[src/rtl/riscv_pkg.sv]
// Shared RISC-V core definitions: register-file geometry, the arbiter state
// encoding and the write-request record passed between arbiter stages.
package riscv_pkg;

  localparam int XLEN       = 32;
  localparam int REG_ADDR_W = 5;
  localparam int NUM_REGS   = 32;

  typedef enum logic [0:0] {
    ARB_NORMAL = 1'b0,
    ARB_BOOST  = 1'b1
  } arb_state_e;

  typedef struct packed {
    logic                  valid;
    logic [REG_ADDR_W-1:0] rd;
    logic [XLEN-1:0]       data;
  } rf_write_t;

endpackage

[src/rtl/rf_scoreboard.sv]
// Pending-load scoreboard: one busy bit per register, set on load issue,
// cleared on load completion, and a decode-stage stall lookup.
module rf_scoreboard
  import riscv_pkg::*;
(
  input  logic                  clock,
  input  logic                  reset_n,
  input  logic                  set_en,
  input  logic [REG_ADDR_W-1:0] set_rd,
  input  logic                  clr_en,
  input  logic [REG_ADDR_W-1:0] clr_rd,
  input  logic [REG_ADDR_W-1:0] rs1_addr,
  input  logic [REG_ADDR_W-1:0] rs2_addr,
  output logic                  stall,
  output logic [NUM_REGS-1:0]   busy
);

  localparam logic [NUM_REGS-1:0] X0_MASK = {{(NUM_REGS-1){1'b1}}, 1'b0};

  logic [NUM_REGS-1:0] set_mask;
  logic [NUM_REGS-1:0] clr_mask;
  logic [NUM_REGS-1:0] busy_d;

  // Set is applied after clear so a same-cycle issue to the same rd keeps it pending.
  always_comb begin
    set_mask = '0;
    clr_mask = '0;
    if (set_en) set_mask[set_rd] = 1'b1;
    if (clr_en) clr_mask[clr_rd] = 1'b1;
    busy_d = ((busy & ~clr_mask) | set_mask) & X0_MASK;
  end

  always_ff @(posedge clock or negedge reset_n) begin
    if (!reset_n) begin
      busy <= '0;
    end else begin
      busy <= busy_d;
    end
  end

  assign stall = busy[rs1_addr] | busy[rs2_addr];

endmodule

[src/rtl/rf_write_arbiter.sv]
// Register-file write-port arbiter for writeback, load completion and debug
// writers, with load anti-starvation boost. Debug port enabled by RF_ARB_DEBUG_EN.
module rf_write_arbiter
  import riscv_pkg::*;
#(
  parameter int STARVE_LIMIT = 4
) (
  input  logic                  clock,
  input  logic                  reset_n,
  input  logic                  wb_valid,
  output logic                  wb_ready,
  input  logic [REG_ADDR_W-1:0] wb_rd,
  input  logic [XLEN-1:0]       wb_data,
  input  logic                  ld_valid,
  output logic                  ld_ready,
  input  logic [REG_ADDR_W-1:0] ld_rd,
  input  logic [XLEN-1:0]       ld_data,
  input  logic                  dbg_valid,
  output logic                  dbg_ready,
  input  logic [REG_ADDR_W-1:0] dbg_rd,
  input  logic [XLEN-1:0]       dbg_data,
  input  logic                  ld_issue,
  input  logic [REG_ADDR_W-1:0] ld_issue_rd,
  input  logic [REG_ADDR_W-1:0] rs1_addr,
  input  logic [REG_ADDR_W-1:0] rs2_addr,
  output logic                  stall,
  output logic                  rf_wen,
  output logic [REG_ADDR_W-1:0] rf_waddr,
  output logic [XLEN-1:0]       rf_wdata,
  output logic [NUM_REGS-1:0]   busy,
  output arb_state_e            arb_state
);

  localparam int CNT_W = $clog2(STARVE_LIMIT + 1);
  localparam logic [CNT_W-1:0] CNT_MAX = CNT_W'(STARVE_LIMIT);

  arb_state_e       state_q, state_d;
  logic [CNT_W-1:0] starve_q, starve_d;
  logic             grant_wb, grant_ld, grant_dbg;
  rf_write_t        wr_sel;

  // Handshake: each ready is a pure function of the valids and current state;
  // a transfer occurs on any cycle where valid && ready, and at most one ready is high.
  always_comb begin
    grant_ld = reset_n && ld_valid && ((state_q == ARB_BOOST) || !wb_valid);
    grant_wb = reset_n && wb_valid && !grant_ld;
`ifdef RF_ARB_DEBUG_EN
    grant_dbg = reset_n && dbg_valid && !wb_valid && !ld_valid;
`else
    grant_dbg = 1'b0;
`endif
  end

  assign wb_ready  = grant_wb;
  assign ld_ready  = grant_ld;
  assign dbg_ready = grant_dbg;

`ifndef RF_ARB_DEBUG_EN
  logic unused_dbg;
  assign unused_dbg = ^{dbg_valid, dbg_rd, dbg_data};
`endif

  always_comb begin
    wr_sel = '0;
    if (grant_wb) begin
      wr_sel.valid = 1'b1;
      wr_sel.rd    = wb_rd;
      wr_sel.data  = wb_data;
    end else if (grant_ld) begin
      wr_sel.valid = 1'b1;
      wr_sel.rd    = ld_rd;
      wr_sel.data  = ld_data;
    end
`ifdef RF_ARB_DEBUG_EN
    else if (grant_dbg) begin
      wr_sel.valid = 1'b1;
      wr_sel.rd    = dbg_rd;
      wr_sel.data  = dbg_data;
    end
`endif
  end

  // Boost takes effect on the edge where the refusal count hits the limit,
  // so the load wins the very next cycle.
  always_comb begin
    state_d  = state_q;
    starve_d = starve_q;
    if (!ld_valid || grant_ld) begin
      starve_d = '0;
    end else if (starve_q != CNT_MAX) begin
      starve_d = starve_q + 1'b1;
    end
    case (state_q)
      ARB_NORMAL: if (starve_d == CNT_MAX) state_d = ARB_BOOST;
      ARB_BOOST:  if (grant_ld) state_d = ARB_NORMAL;
      default:    state_d = ARB_NORMAL;
    endcase
  end

  always_ff @(posedge clock or negedge reset_n) begin
    if (!reset_n) begin
      state_q  <= ARB_NORMAL;
      starve_q <= '0;
      rf_wen   <= 1'b0;
      rf_waddr <= '0;
      rf_wdata <= '0;
    end else begin
      state_q  <= state_d;
      starve_q <= starve_d;
      rf_wen   <= wr_sel.valid && (wr_sel.rd != '0);
      rf_waddr <= wr_sel.rd;
      rf_wdata <= wr_sel.data;
    end
  end

  assign arb_state = state_q;

  rf_scoreboard u_scoreboard (
    .clock    (clock),
    .reset_n  (reset_n),
    .set_en   (ld_issue),
    .set_rd   (ld_issue_rd),
    .clr_en   (grant_ld),
    .clr_rd   (ld_rd),
    .rs1_addr (rs1_addr),
    .rs2_addr (rs2_addr),
    .stall    (stall),
    .busy     (busy)
  );

endmodule

[config.mk]
export PLATFORM = ihp-sg13g2
export DESIGN_NAME = rf_write_arbiter
export DESIGN_NICKNAME = d
export VERILOG_FILES = /design/src/rtl/riscv_pkg.sv /design/src/rtl/rf_scoreboard.sv /design/src/rtl/rf_write_arbiter.sv
export SDC_FILE = /design/constraint.sdc
export NUM_CORES = 1
export LEC_CHECK = 0
export ABC_AREA = 1
export BUFFER_PORTS_ARGS = -buffer_cell sg13g2_buf_1
export CAP_MARGIN = 20
export CORE_UTILIZATION = 45
export CTS_CLUSTER_DIAMETER = 40
export CTS_CLUSTER_SIZE = 8
export DETAILED_ROUTE_END_ITERATION = 7
export PLACE_DENSITY_LB_ADDON = 0.15
export REMOVE_ABC_BUFFERS = 1
export SLEW_MARGIN = 20
export SYNTH_ARGS = -nofsm -noshare
export SYNTH_HDL_FRONTEND = slang
export SYNTH_SLANG_ARGS = --single-unit
[constraint.sdc]
create_clock -name clock -period 1.5 [get_ports clock]
set_clock_uncertainty 0.1 [all_clocks]
set_input_delay 0.15 -clock clock [delete_from_list [all_inputs] [get_ports clock]]
set_output_delay 0.15 -clock clock [all_outputs]
set_load 0.02 [all_outputs]
# == Word-level counts from Yosys, hierarchy flattened ==
# Index checks and enable logic that the tools add are counted.
# word_totals
register_bits,73
inputBits,132
output_inout_bits,75
word_cells,50
# op_classes
add_sub_neg,1
n_lt_le_gt_ge,6
eq_ne,2
muxes,17
bitwise_logic,5
reduce_logical,13
# op_table
operator,count
38-bit two-way mux,2
32-bit two-way mux,2
32-bit bitwise AND,1
32-bit NOT,1
32-bit OR,1
"5-bit by 6-bit less-than comparator with 1-bit output, second input constant",4
1-bit binary-select mux with 5-bit select,2
1-bit demux with 5-bit select,2
"5-bit by 1-bit >= comparator with 1-bit output, second input constant",2
1-bit logical AND,7
1-bit two-way mux,6
3-bit two-way mux,2
5-bit nonzero test,1
"3-bit by 1-bit adder with 3-bit output, second input constant",1
"3-bit equality test, second input constant",1
1-bit logical NOT,3
"3-bit inequality test, second input constant",1
1-bit logical OR,2
1-bit one-hot mux with 2 select lines,1
1-bit NOT,1
1-bit OR,1

# == Longest topological paths before layout ==
# Gate-level depths: netlist of run 1.
# logic_depth
word_depth,8
depth_mapped,11
depth_no_buf,10

# == Cells and area by module ==
# From an unflattened synthesis of run 1, not the netlist that was laid out.
# hier_totals
cells_unflattened,477
hier_area_um2,7079.8
# modules_own_cells
mod,instances,cells_per_inst,area_each_um2,seq_area_each_um2
rf_scoreboard,1,292,3822.9,1518.7
rf_write_arbiter,1,185,3256.8,2057.5

# == Least setup slack after synthesis of run 1 ==
# No wires, ideal clock.
# synth_path
kind,register to register
from,register state_q (netlist: arb_state)
to,register u_scoreboard.busy[11]
setup_time_ns,0.125
arrival_time_ns,0.967
t_required_ns,1.275
path_slack_ns,0.307
stages_incl_launch_ff,9
n_path_buf,0
synth_period_minus_slack_ns,1.193
path_cell_list,dfrbpq_1 -> nand2b_1 -> nand2_2 -> nor2b_2 -> inv_4 -> nor2_2 -> nand2_2 -> o21ai_1 -> o21ai_1
# synth_via
elab_chain_len,6
# synth_lines
item,line_no,text
"start, declared",rf_write_arbiter.sv:37,"arb_state_e state_q, state_d;"
"start signal, assigned",rf_write_arbiter.sv:108,state_q <= state_d;
1-bit logical OR,rf_write_arbiter.sv:45,grant_ld = reset_n && ld_valid && ((state_q == ARB_BOOST) || !wb_valid);
1-bit logical AND,rf_write_arbiter.sv:45,
named net ld_ready,rf_write_arbiter.sv:15,"output logic ld_ready,"
32-bit two-way mux,rf_scoreboard.sv:29,if (clr_en) clr_mask[clr_rd] = 1'b1;
32-bit NOT,rf_scoreboard.sv:30,busy_d = ((busy & ~clr_mask) | set_mask) & X0_MASK;
32-bit bitwise AND,rf_scoreboard.sv:30,
32-bit OR,rf_scoreboard.sv:30,
named net u_scoreboard.busy_d[11],rf_scoreboard.sv:22,logic [NUM_REGS-1:0] busy_d;
"end signal, assigned",rf_scoreboard.sv:37,busy <= busy_d;
"end, declared",rf_scoreboard.sv:15,output logic [NUM_REGS-1:0] busy
# The timed path passes the listed nets, and every way through them passes these cells.

==> metrics, run 1 <==
CTS clk-pin slew, worst paths=approximately 0.03 ns; Area contributors post-synth=dfrbpq_1, o21ai_1, nand2_1; CTS Buf Count=17; Layout Utilization=roughly 68%; Max Cap Violations=0; power per cell area=approximately 570 nW/um2; Hold Startpoint=ld_issue_rd[4]; GR Overflow Total=0; number of global-route vias before repair=4206; top-area cell type share of the netlist area=53.4%; Syn Inst Count=between 400 and 500; first-pass GRT wire length=between 30 and 40 mm; Core Box Area=14200 um2; critical path class=register to register; failing checks=max-fanout violations; DIE AREA=24600 um2; hold crit path type=primary input to register; register-to-register setup slack=between 0.08 and 0.09 ns; I/O pin count=between 200 and 250; Clk Tree Root Cell=buf_4; Vias=roughly 4400; Longest Clk Path Bufs=2; CP peak stage delay=between 0.3 and 0.4 ns; leading area contributor after synthesis=dfrbpq_1; # setup viols final=0; RR Startpoint=arb_state$_DFF_PN0_; fin crit period=1.42 ns; initial antenna violation count=0; Yosys warnings=1; worst hold stages=3; CP Depth=9; final worst-path cycle share=94.6%; crit-path max FO=8; drt via density=5.94; # Taps=0; fmax=roughly 700 MHz; sequential-to-total area share from yosys stat=between 50 and 60%; Post-Syn Area=roughly 6700 um2; critical path's top delay family=buffers and inverters; Row Count=31; DRT Wirelength=between 20 and 25 mm; Area Overhead vs Synth=44.8%; Worst VDD drop=7.08 mV; layout cell share with drive strength beyond 1=roughly 5.6%; Worst R2R Path Depth=9; Reg2Reg Capture Point=rf_wdata[9]$_DFF_PN0_; CP arrival=1.54 ns; worst-case hold path end point=u_scoreboard.busy[25]$_DFF_PN0_; Slew Viols, Final=0; Clock Latency Late Sink=0.33 ns; Routed WL per cell=about 28 um; Starting DRT DRC Count=about 400; chip height=between 150 and 200 um; gpl congestion=0.581; Total GRT Usage=around 11%; Starting Density=47.0%; largest net degree at the start of global routing=17; max-fanout violation count=1; Die X=roughly 160 um; status=complete, but fails checks; DRC errors left=0; Syn Area/Cell=approximately 14 um2; worst path cell trace=nand2b_1, nand2_2, nor2b_2, nor2_2, buf_8, buf_1, nand2_1, o21ai_1, dlygate4sd3_1; setup slack after layout=between 0.08 and 0.09 ns; CTS tree=built; startpoint types=register; Seq cells post-synth=between 70 and 80; pre-CTS WS=around 0.13 ns; Worst Max-Slew Pin Slew=roughly 0.37 ns; Final Hold Fails=0; Final ANT Viol Nets=0; headroom to the max-slew limit=85.0%; CP required=~1.6 ns; # clock sinks=73; Buf/Inv on CP=3; port bufs=~170; H-tree depth=4; Unique masters post-synth=22; leakage=365 nW; antenna cell count=0; Slowest cell on crit path=dlygate4sd3_1; DP Wirelength=14.2 mm; Setup crit end kind=register; Nets=approximately 870; TritonRoute pass-1 iters=4
==> flip-flops by register name, summed over array words and instances (netlist names) <==
signal             count
arb_state              1
u_scoreboard.busy     31
rf_wdata              32
starve_q               3
rf_waddr               5
rf_wen                 1
==> cells in the mapped netlist <==
master	count
nand2_1	102
o21ai_1	101
dfrbpq_1	73
inv_1	64
nand3_1	64
buf_1	12
a21oi_1	10
buf_2	7
nor2_1	7
nand2b_1	6
nand2_2	4
nor2_2	2
nor3_1	2
a22oi_1	1
buf_4	1
inv_4	1
nand3b_1	1
nand4_1	1
nor2b_1	1
nor2b_2	1
tielo	1
xnor2_1	1
==> cells by family after synthesis <==
family,Yosys count,share of synthesized area (%)
xor gates and xnor gates,1,0.217
and+or+nand+nor,191,23.2
other,1,0.108
DFF,73,53.4
AOI/OAI and AO/OA,112,15.2
buffers and inverters,85,7.83
==> worst register-to-register path, stage delays in order, from the launching register on <==
cell	delay, ns
dfrbpq_2	0.20
nand2b_1	0.09
nand2_2	0.06
nor2b_2	0.13
nor2_2	0.09
buf_8	0.10
buf_1	0.08
nand2_1	0.04
o21ai_1	0.04
dlygate4sd3_1	0.38
==> worst max-delay path by stage <==
stage / startpoint / slack, ns / end
after floorplan: arb_state$_DFF_PN0_ / -0.30 / rf_wen$_DFF_PN0_
after global routing: u_scoreboard.busy[2]$_DFF_PN0_ / -0.005 / stall
after global placement: reset_n / 0.14 / rf_wdata[12]$_DFF_PN0_
after detailed placement: reset_n / 0.13 / rf_wdata[20]$_DFF_PN0_
after CTS: arb_state$_DFF_PN0_ / 0.03 / rf_wdata[18]$_DFF_PN0_
final: arb_state$_DFF_PN0_ / 0.08 / rf_wdata[9]$_DFF_PN0_
==> per-stage QoR <==
stage,instance area (um2),hold slack [ns],instances,setup TNS (ns),power [mW]
after floorplan,6540,0.147,444,-7.55,3.57
after global placement,8060,0.161,650,0,3.97
after detailed placement,8060,0.164,650,0,4.00
after CTS,9650,0.00296,745,0,5.45
after global routing,9690,0.00313,746,-0.00846,5.70
final,9690,0.0141,746,0,5.48
==> repair_timing <==
item / 4_1_cts / 5_1_grt
endpoints found under the setup margin: 1 / 4
endpoints found under the hold margin: 41 / 1
setup buffers: 1 / 1
hold buffers: 70 / 1
gates resized for setup: 1 / 12
pin swaps: 1 / 1
==> power by group <==
group	internal (mW)	switching, mW
clock	0.817	0.531
sequential	2.98	0.173
combinational	0.387	0.587
==> per-layer routing <==
layer	up-vias	global-route usage, %	wire length (um)
Metal1	2130	-	-
Metal2	2022	30.5	10700
Metal3	280	16.1	8530
Metal4	2	1.08	1750
Metal5	-	0	28
==> final cells by class <==
type	count	area, um2
Clock buffer	17	392
Fill cell	650	4540
Sequential cell	73	3590
Inverter	65	359
Tie cell	2	14.5
Timing Repair Buffer	278	2700
Multi-Input combinational cell	304	2600
Clock inverter	7	38.1
==> cells in the final DEF, fill, tap and decap left out, types with 8 or more instances in the layout <==
cell type      Yosys  layout
buf_1             12     200
nand2_1          102     102
o21ai_1          101     101
inv_1             64      71
dlygate4sd3_1      0      70
dfrbpq_1          73      67
nand3_1           64      64
buf_8              0      18
a21oi_1           10       8
Note: power is estimated with default switching activity, not from simulation.
==> inputs of run 2 (changes only) <==
- ABC_AREA: 1 -> default
==> metrics, run 2 <==
most frequent cells in the layout=buf_1, dlygate4sd3_1, o21ai_1; gpl congestion=0.586 (+0.79%); fin crit period=1.56 ns (+0.136 ns); DRT Wirelength=19.8 mm (-5.4%); Comb pwr share=19.3% (+1.5 points); Routed WL per cell=31.6 um (+12%); DP Wirelength=12.8 mm (-9.6%); # setup viols final=1 (+1); fmax=643 MHz (-8.7%); antenna cell count=0 (unchanged); top-area cell type share of the netlist area=56.5% (+3.1 points); Final Non-Filler Cells=628 (-16%); Commonest cells post-synth=dfrbpq_1, o21ai_1, a22oi_1, inv_1, buf_1; WL Metal3=7.97 mm (-6.6%); Row Count=31 (unchanged); Clk Tree Root Cell=buf_4; switching share of power=22.6% (-0.95 points); port bufs=166 (unchanged); Final ANT Viol Nets=0 (unchanged); Area Overhead vs Synth=50.4%; H-tree depth=4 (unchanged); Final Hold Fails=0 (unchanged); final worst-path cycle share=104% (+9.1 points); first-pass GRT wire length=29.6 mm (-4.4%); leading area contributor after synthesis=dfrbpq_1; power per cell area=587 nW/um2 (+3.9%); TritonRoute pass-1 iters=4 (unchanged); Starting Density=45.8% (-1.3 points); Slowest cell on crit path=or4_1; Seq cells post-synth=73 (unchanged); unrepaired setup endpoints after global routing=true; Worst VDD drop=7.44 mV (+5.2%); Post-Syn Area=6330 um2 (-5.4%); Syn Inst Count=331 (-29%); critical path class=register to output port; DRC errors left=0 (unchanged); net switching power figure=1.27 mW (-2.0%); DIE AREA=23600 um2 (-4.2%); Starting DRT DRC Count=196 (-51%); CP required=1.25 ns (-0.37 ns); Max Cap Violations=0 (unchanged); CTS Buf Count=17 (unchanged); Unique masters post-synth=29 (+32%); register-to-register setup slack=0.09 ns (about the same); chip height=154 um (-2.1%); # clock sinks=73 (unchanged); register bank with the most flops=rf_wdata; setup slack after layout=-0.0556 ns (-0.136 ns); CP arrival=1.31 ns (-0.23 ns); Buf/Inv on CP=1 (-2); routed length on Metal4=1.62 mm (-7.6%); Slew Viols, Final=0 (unchanged); Area contributors post-synth=dfrbpq_1, o21ai_1, mux4_1; sequential-to-total area share from yosys stat=56.5% (+3.1 points); max reg flops=32 (unchanged); critical path's top delay family=simple AND/OR/NAND/NOR gates; # Taps=0 (unchanged); CTS tree=built; worst path cell trace=mux4_1, a22oi_1, nand2b_1, nand3_1, or4_1, buf_8; crit-path max FO=3 (-5); Total GRT Usage=11.5% (+0.058 points); hold crit path type=primary input to register; CTS clk-pin slew, worst paths=0.03 ns (about the same); status=complete, but fails checks; Nets=755 (-14%); Clock Latency Late Sink=0.33 ns (about the same); headroom to the max-slew limit=86.7% (+1.7 points); failing checks=max-fanout violations, negative setup slack; I/O pin count=207 (unchanged); Power Internal=4.33 mW (+3.4%); count leader, synth=dfrbpq_1; Clock power frac=24.2% (-0.4 points); drt via density=6.09 (+2.5%); CP peak stage delay=0.24 ns (-0.14 ns); sequential share of power=56.5% (-1.1 points); Largest regs=rf_wdata (32), u_scoreboard.busy (31), rf_waddr (5); most common cell after layout, fill and taps aside=buf_1; Setup crit end kind=output port; DR top layer=Metal4; Longest Clk Path Bufs=2 (unchanged); Worst Max-Slew Pin Slew=0.333 ns (-0.0419 ns); layout cell share with drive strength beyond 1=8.92% (+3.3 points); pre-CTS WS=0.0298 ns (-0.101 ns); startpoint types=register; filler cell count=644 (-0.92%); WL Metal2=10.3 mm (-3.9%); Vias=3826 (-14%); largest net degree at the start of global routing=17 (unchanged); Top FF cell, synth=dfrbpq_1; number of global-route vias before repair=3854 (-8.4%); max-fanout violation count=1 (unchanged); Syn Area/Cell=19.1 um2 (+32%); placed insts=516 (-21%); GR Overflow Total=0 (unchanged); Yosys warnings=1 (unchanged); Core Box Area=13800 um2 (-2.8%); leakage=348 nW (-4.7%); initial antenna violation count=0 (unchanged); Die X=154 um (-2.1%)
## run 2: cell count changes in the layout (fill, tap and decap cells not counted), sizes merged, moves of 9 or more
cell | before | now
nand2 | 106 | 13
o21ai | 101 | 63
a22oi | 1 | 35
inv | 72 | 42
a21oi | 10 | 1
nand3b | 1 | 10
nand3 | 64 | 10
buf | 225 | 239
mux4 | 0 | 14
nor2b | 2 | 12
## run 2: layer usage
layer	vias up	track usage, %
Metal2	1781	30.1
Metal5	-	0
Metal3	210	16.3
Metal4	0	1.67
Metal1	1835	-
## run 2: what timing repair did
item | 4_1_cts | 5_1_grt
hold buffers | 72 | 0
setup buffers | 13 | 3
pin swaps | 3 | 3
gates resized for setup | 28 | 5
setup endpoints to repair | 2 | 5
hold endpoints to repair | 40 | 0
## run 2: power by group through the flow
stage / combinational (mW) / clock, mW / sequential [mW]
finish: 1.08 / 1.36 / 3.16
global route: 1.17 / 1.45 / 3.19
CTS: 1.05 / 1.35 / 3.15
detailed placement: 0.872 / 0 / 3.16
global placement: 0.856 / 0 / 3.16
floorplan: 0.329 / 0 / 3.27
## run 2: through the flow
step | utilization, % | power [mW] | TNS [ns] | hold slack [ns] | instance area (um2)
6_report | 68.8 | 5.59 | -0.0556 | 0.0275 | 9530
5_1_grt | 68.8 | 5.80 | -0.127 | 0.0391 | 9530
2_1_floorplan | - | 3.60 | -1.27 | 0.147 | 6160
4_1_cts | 68.5 | 5.56 | -0.0499 | 0.00982 | 9480
3_3_place_gp | 55.7 | 4.01 | 0 | 0.172 | 7710
3_5_place_dp | 55.7 | 4.03 | 0 | 0.183 | 7710
## run 2: cell families (layout without fill, tap and decap cells)
family | count (synthesis) | count (layout) | share of synthesized area (%)
buffers and inverters | 57 | 353 | 5.96
multiplexers | 18 | 18 | 9.57
other | 1 | 2 | 0.115
AO/OA/AOI/OAI | 104 | 104 | 16.2
AND/OR/NAND/NOR | 76 | 76 | 11.2
XOR/XNOR | 2 | 2 | 0.458
flip-flops | 73 | 73 | 56.5
## run 2: worst paths after layout
check                                                        to  cells after the start                             from
worst max-delay path                                      stall                      6  u_scoreboard.busy[31]$_DFF_PN0_
worst min-delay path            u_scoreboard.busy[29]$_DFF_PN0_                      3                   ld_issue_rd[4]
worst max register to register            rf_waddr[0]$_DFF_PN0_                      8              arb_state$_DFF_PN0_
worst min register to register            starve_q[0]$_DFF_PN0_                      1            starve_q[0]$_DFF_PN0_
max in group asynchronous                 rf_waddr[4]$_DFF_PN0_                      5                          reset_n
min in group asynchronous       u_scoreboard.busy[11]$_DFF_PN0_                      2                          reset_n
## run 2: tightest hold or removal path, cell delays in order
cell and delay, ns:
buf_1 0.10, nand3_1 0.10, o21ai_1 0.07
## run 2: layout make-up
cell class                      count  area [um2]  share of cell area (%)
Multi-Input combinational cell    200        2380                    24.9
Clock buffer                       17         392                    4.11
Inverter                           35         192                    2.02
Sequential cell                    73        3620                    38.0
Tie cell                            2        14.5                   0.152
Clock inverter                      7        38.1                   0.400
Timing Repair Buffer              294        2890                    30.4
==> inputs of run 3 (changes only) <==
- CORE_UTILIZATION: 45 -> 40
==> metrics, run 3 (synthesized netlist as in run 2, its figures left out) <==
CTS tree=built; headroom to the max-slew limit=89.0% (+2.3 points); Starting Density=41.8% (-4.0 points); Die X=161 um (+4.7%); status=complete, but fails checks; worst hold slack=0.0278 ns (+0.000227 ns); Vias=3652 (-4.5%); hold crit path type=primary input to register; CP arrival=1.33 ns (+0.02 ns); Starting DRT DRC Count=255 (+30%); power per cell area=588 nW/um2 (about the same); Longest Clk Path Bufs=2 (unchanged); Routed WL per cell=30.3 um (-4.2%); # Taps=0 (unchanged); number of global-route vias before repair=3797 (-1.5%); layout cell share with drive strength beyond 1=9.79% (+0.87 points); GR Overflow Total=0 (unchanged); worst path cell trace=mux4_1, nand3b_1, nand4_1, or2_1, or4_1, buf_8; Slowest cell on crit path=dfrbpq_2; port bufs=166 (unchanged); DP Wirelength=13.3 mm (+3.4%); Row Count=32 (+3.2%); fmax=634 MHz (-1.3%); setup slack after layout=-0.0767 ns (-0.0211 ns); register bank with the most flops=rf_wdata; DIE AREA=25900 um2 (+9.6%); critical path class=register to output port; crit-path max FO=4 (+1); Clk Tree Root Cell=buf_4; CP required=1.25 ns (about the same); most frequent cells in the layout=buf_1, dlygate4sd3_1, o21ai_1; leakage=432 nW (+24%); H-tree depth=4 (unchanged); Max Cap Violations=0 (unchanged); Setup crit end kind=output port; # setup viols final=1 (unchanged); Final ANT Viol Nets=0 (unchanged); max-fanout violation count=1 (unchanged); failing checks=max-fanout violations, negative setup slack; gpl congestion=0.600 (+2.4%); Clock Latency Late Sink=0.33 ns (about the same); CTS clk-pin slew, worst paths=0.03 ns (about the same); # clock sinks=73 (unchanged); worst hold stages=3 (unchanged); post-route cell area=9460 um2 (-0.65%); initial antenna violation count=0 (unchanged); Total GRT Usage=9.89% (-1.6 points); Final Hold Fails=0 (unchanged); CTS Buf Count=17 (unchanged); final worst-path cycle share=105% (+1.4 points); Area Overhead vs Synth=49.4%; Worst R2R Path Depth=6 (-2); unrepaired setup endpoints after global routing=true; Worst VDD drop=11.8 mV (+59%); Nets=750 (-0.66%); max reg flops=32 (unchanged); chip height=161 um (+4.7%); antenna cell count=0 (unchanged); I/O pin count=207 (unchanged); Slew Viols, Final=0 (unchanged); drt via density=5.86 (-3.8%); WL Metal2=10.1 mm (-1.9%); Core Box Area=15200 um2 (+9.5%); DRT Wirelength=18.9 mm (-4.9%); most common cell after layout, fill and taps aside=buf_1; startpoint types=register; Final Non-Filler Cells=623 (-0.80%); WL Metal3=7.92 mm (-0.69%); placed insts=515 (-0.19%); CP peak stage delay=0.20 ns (-0.04 ns); Largest regs=rf_wdata (32), u_scoreboard.busy (31), rf_waddr (5); Worst Max-Slew Pin Slew=0.276 ns (-0.0573 ns); fin crit period=1.58 ns (+0.0211 ns); first-pass GRT wire length=28.0 mm (-5.1%); TritonRoute pass-1 iters=4 (unchanged); largest net degree at the start of global routing=17 (unchanged); routed length on Metal4=888 um (-45%); placed cell areas=7700 um2 (-0.14%); DRC errors left=0 (unchanged)
-- run 3: cell types whose count changed in the layout (fill, tap and decap cells not counted), sizes merged --
cell,previous run,this run
buf,239,234
-- run 3: final timing paths --
path	startpoint	end	slack, ns
worst max-delay path	u_scoreboard.busy[11]$_DFF_PN0_	stall	-0.08
min in group asynchronous	reset_n	rf_wdata[10]$_DFF_PN0_	0.11
worst min register to register	starve_q[0]$_DFF_PN0_	starve_q[0]$_DFF_PN0_	0.19
max in group asynchronous	reset_n	u_scoreboard.busy[13]$_DFF_PN0_	0.53
worst max register to register	arb_state$_DFF_PN0_	rf_waddr[1]$_DFF_PN0_	0.11
worst min-delay path	ld_issue_rd[4]	u_scoreboard.busy[31]$_DFF_PN0_	0.03
-- run 3: per-layer routing --
layer / share of wire [%] / up-vias / track usage, %
Metal5: 0 / - / 0
Metal4: 4.7 / 0 / 0.701
Metal1: - / 1837 / -
Metal2: 53 / 1704 / 25.8
Metal3: 42 / 111 / 14.5
-- run 3: critical path: cells and delay by family (launching register included) --
| kind | cells | cell delay, ns |
|---|---|---|
| buffers and inverters | 1 | 0.09 |
| DFF | 1 | 0.20 |
| muxes | 1 | 0.20 |
| and+or+nand+nor | 4 | 0.51 |
-- run 3: repair_timing --
| action | CTS | global route |
|---|---|---|
| hold buffers | 72 | 1 |
| gates resized for setup | 25 | 7 |
| setup buffers | 12 | 1 |
| endpoints found under the hold margin | 41 | 1 |
| endpoints found under the setup margin | 2 | 4 |
| pin swaps | 5 | 0 |
-- run 3: cell type report --
cell class	count	area, um2
Fill cell	759	5690
Sequential cell	73	3620
Timing Repair Buffer	289	2830
Multi-Input combinational cell	200	2380
Clock buffer	17	392
Inverter	35	192
Clock inverter	7	38.1
Tie cell	2	14.5
-- run 3: through the flow --
| step | TNS (ns) | util (%) | power (mW) | worst slack (ns) |
|---|---|---|---|---|
| after CTS | -0.0649 | 62.4 | 5.58 | -0.0649 |
| after detailed placement | 0 | 50.8 | 4.04 | 0.0362 |
| after global placement | 0 | 50.8 | 4.02 | 0.0300 |
| after global routing | -0.165 | 62.5 | 5.80 | -0.165 |
| final | -0.0767 | 62.5 | 5.56 | -0.0767 |
| after floorplan | -1.27 | - | 3.60 | -0.0629 |
-- run 3: power breakdown --
part	total [mW]	switching (mW)	internal, mW
clock network	1.33	0.515	0.816
registers	3.16	0.144	3.01
logic	1.08	0.576	0.500
total	5.56	1.23	4.33
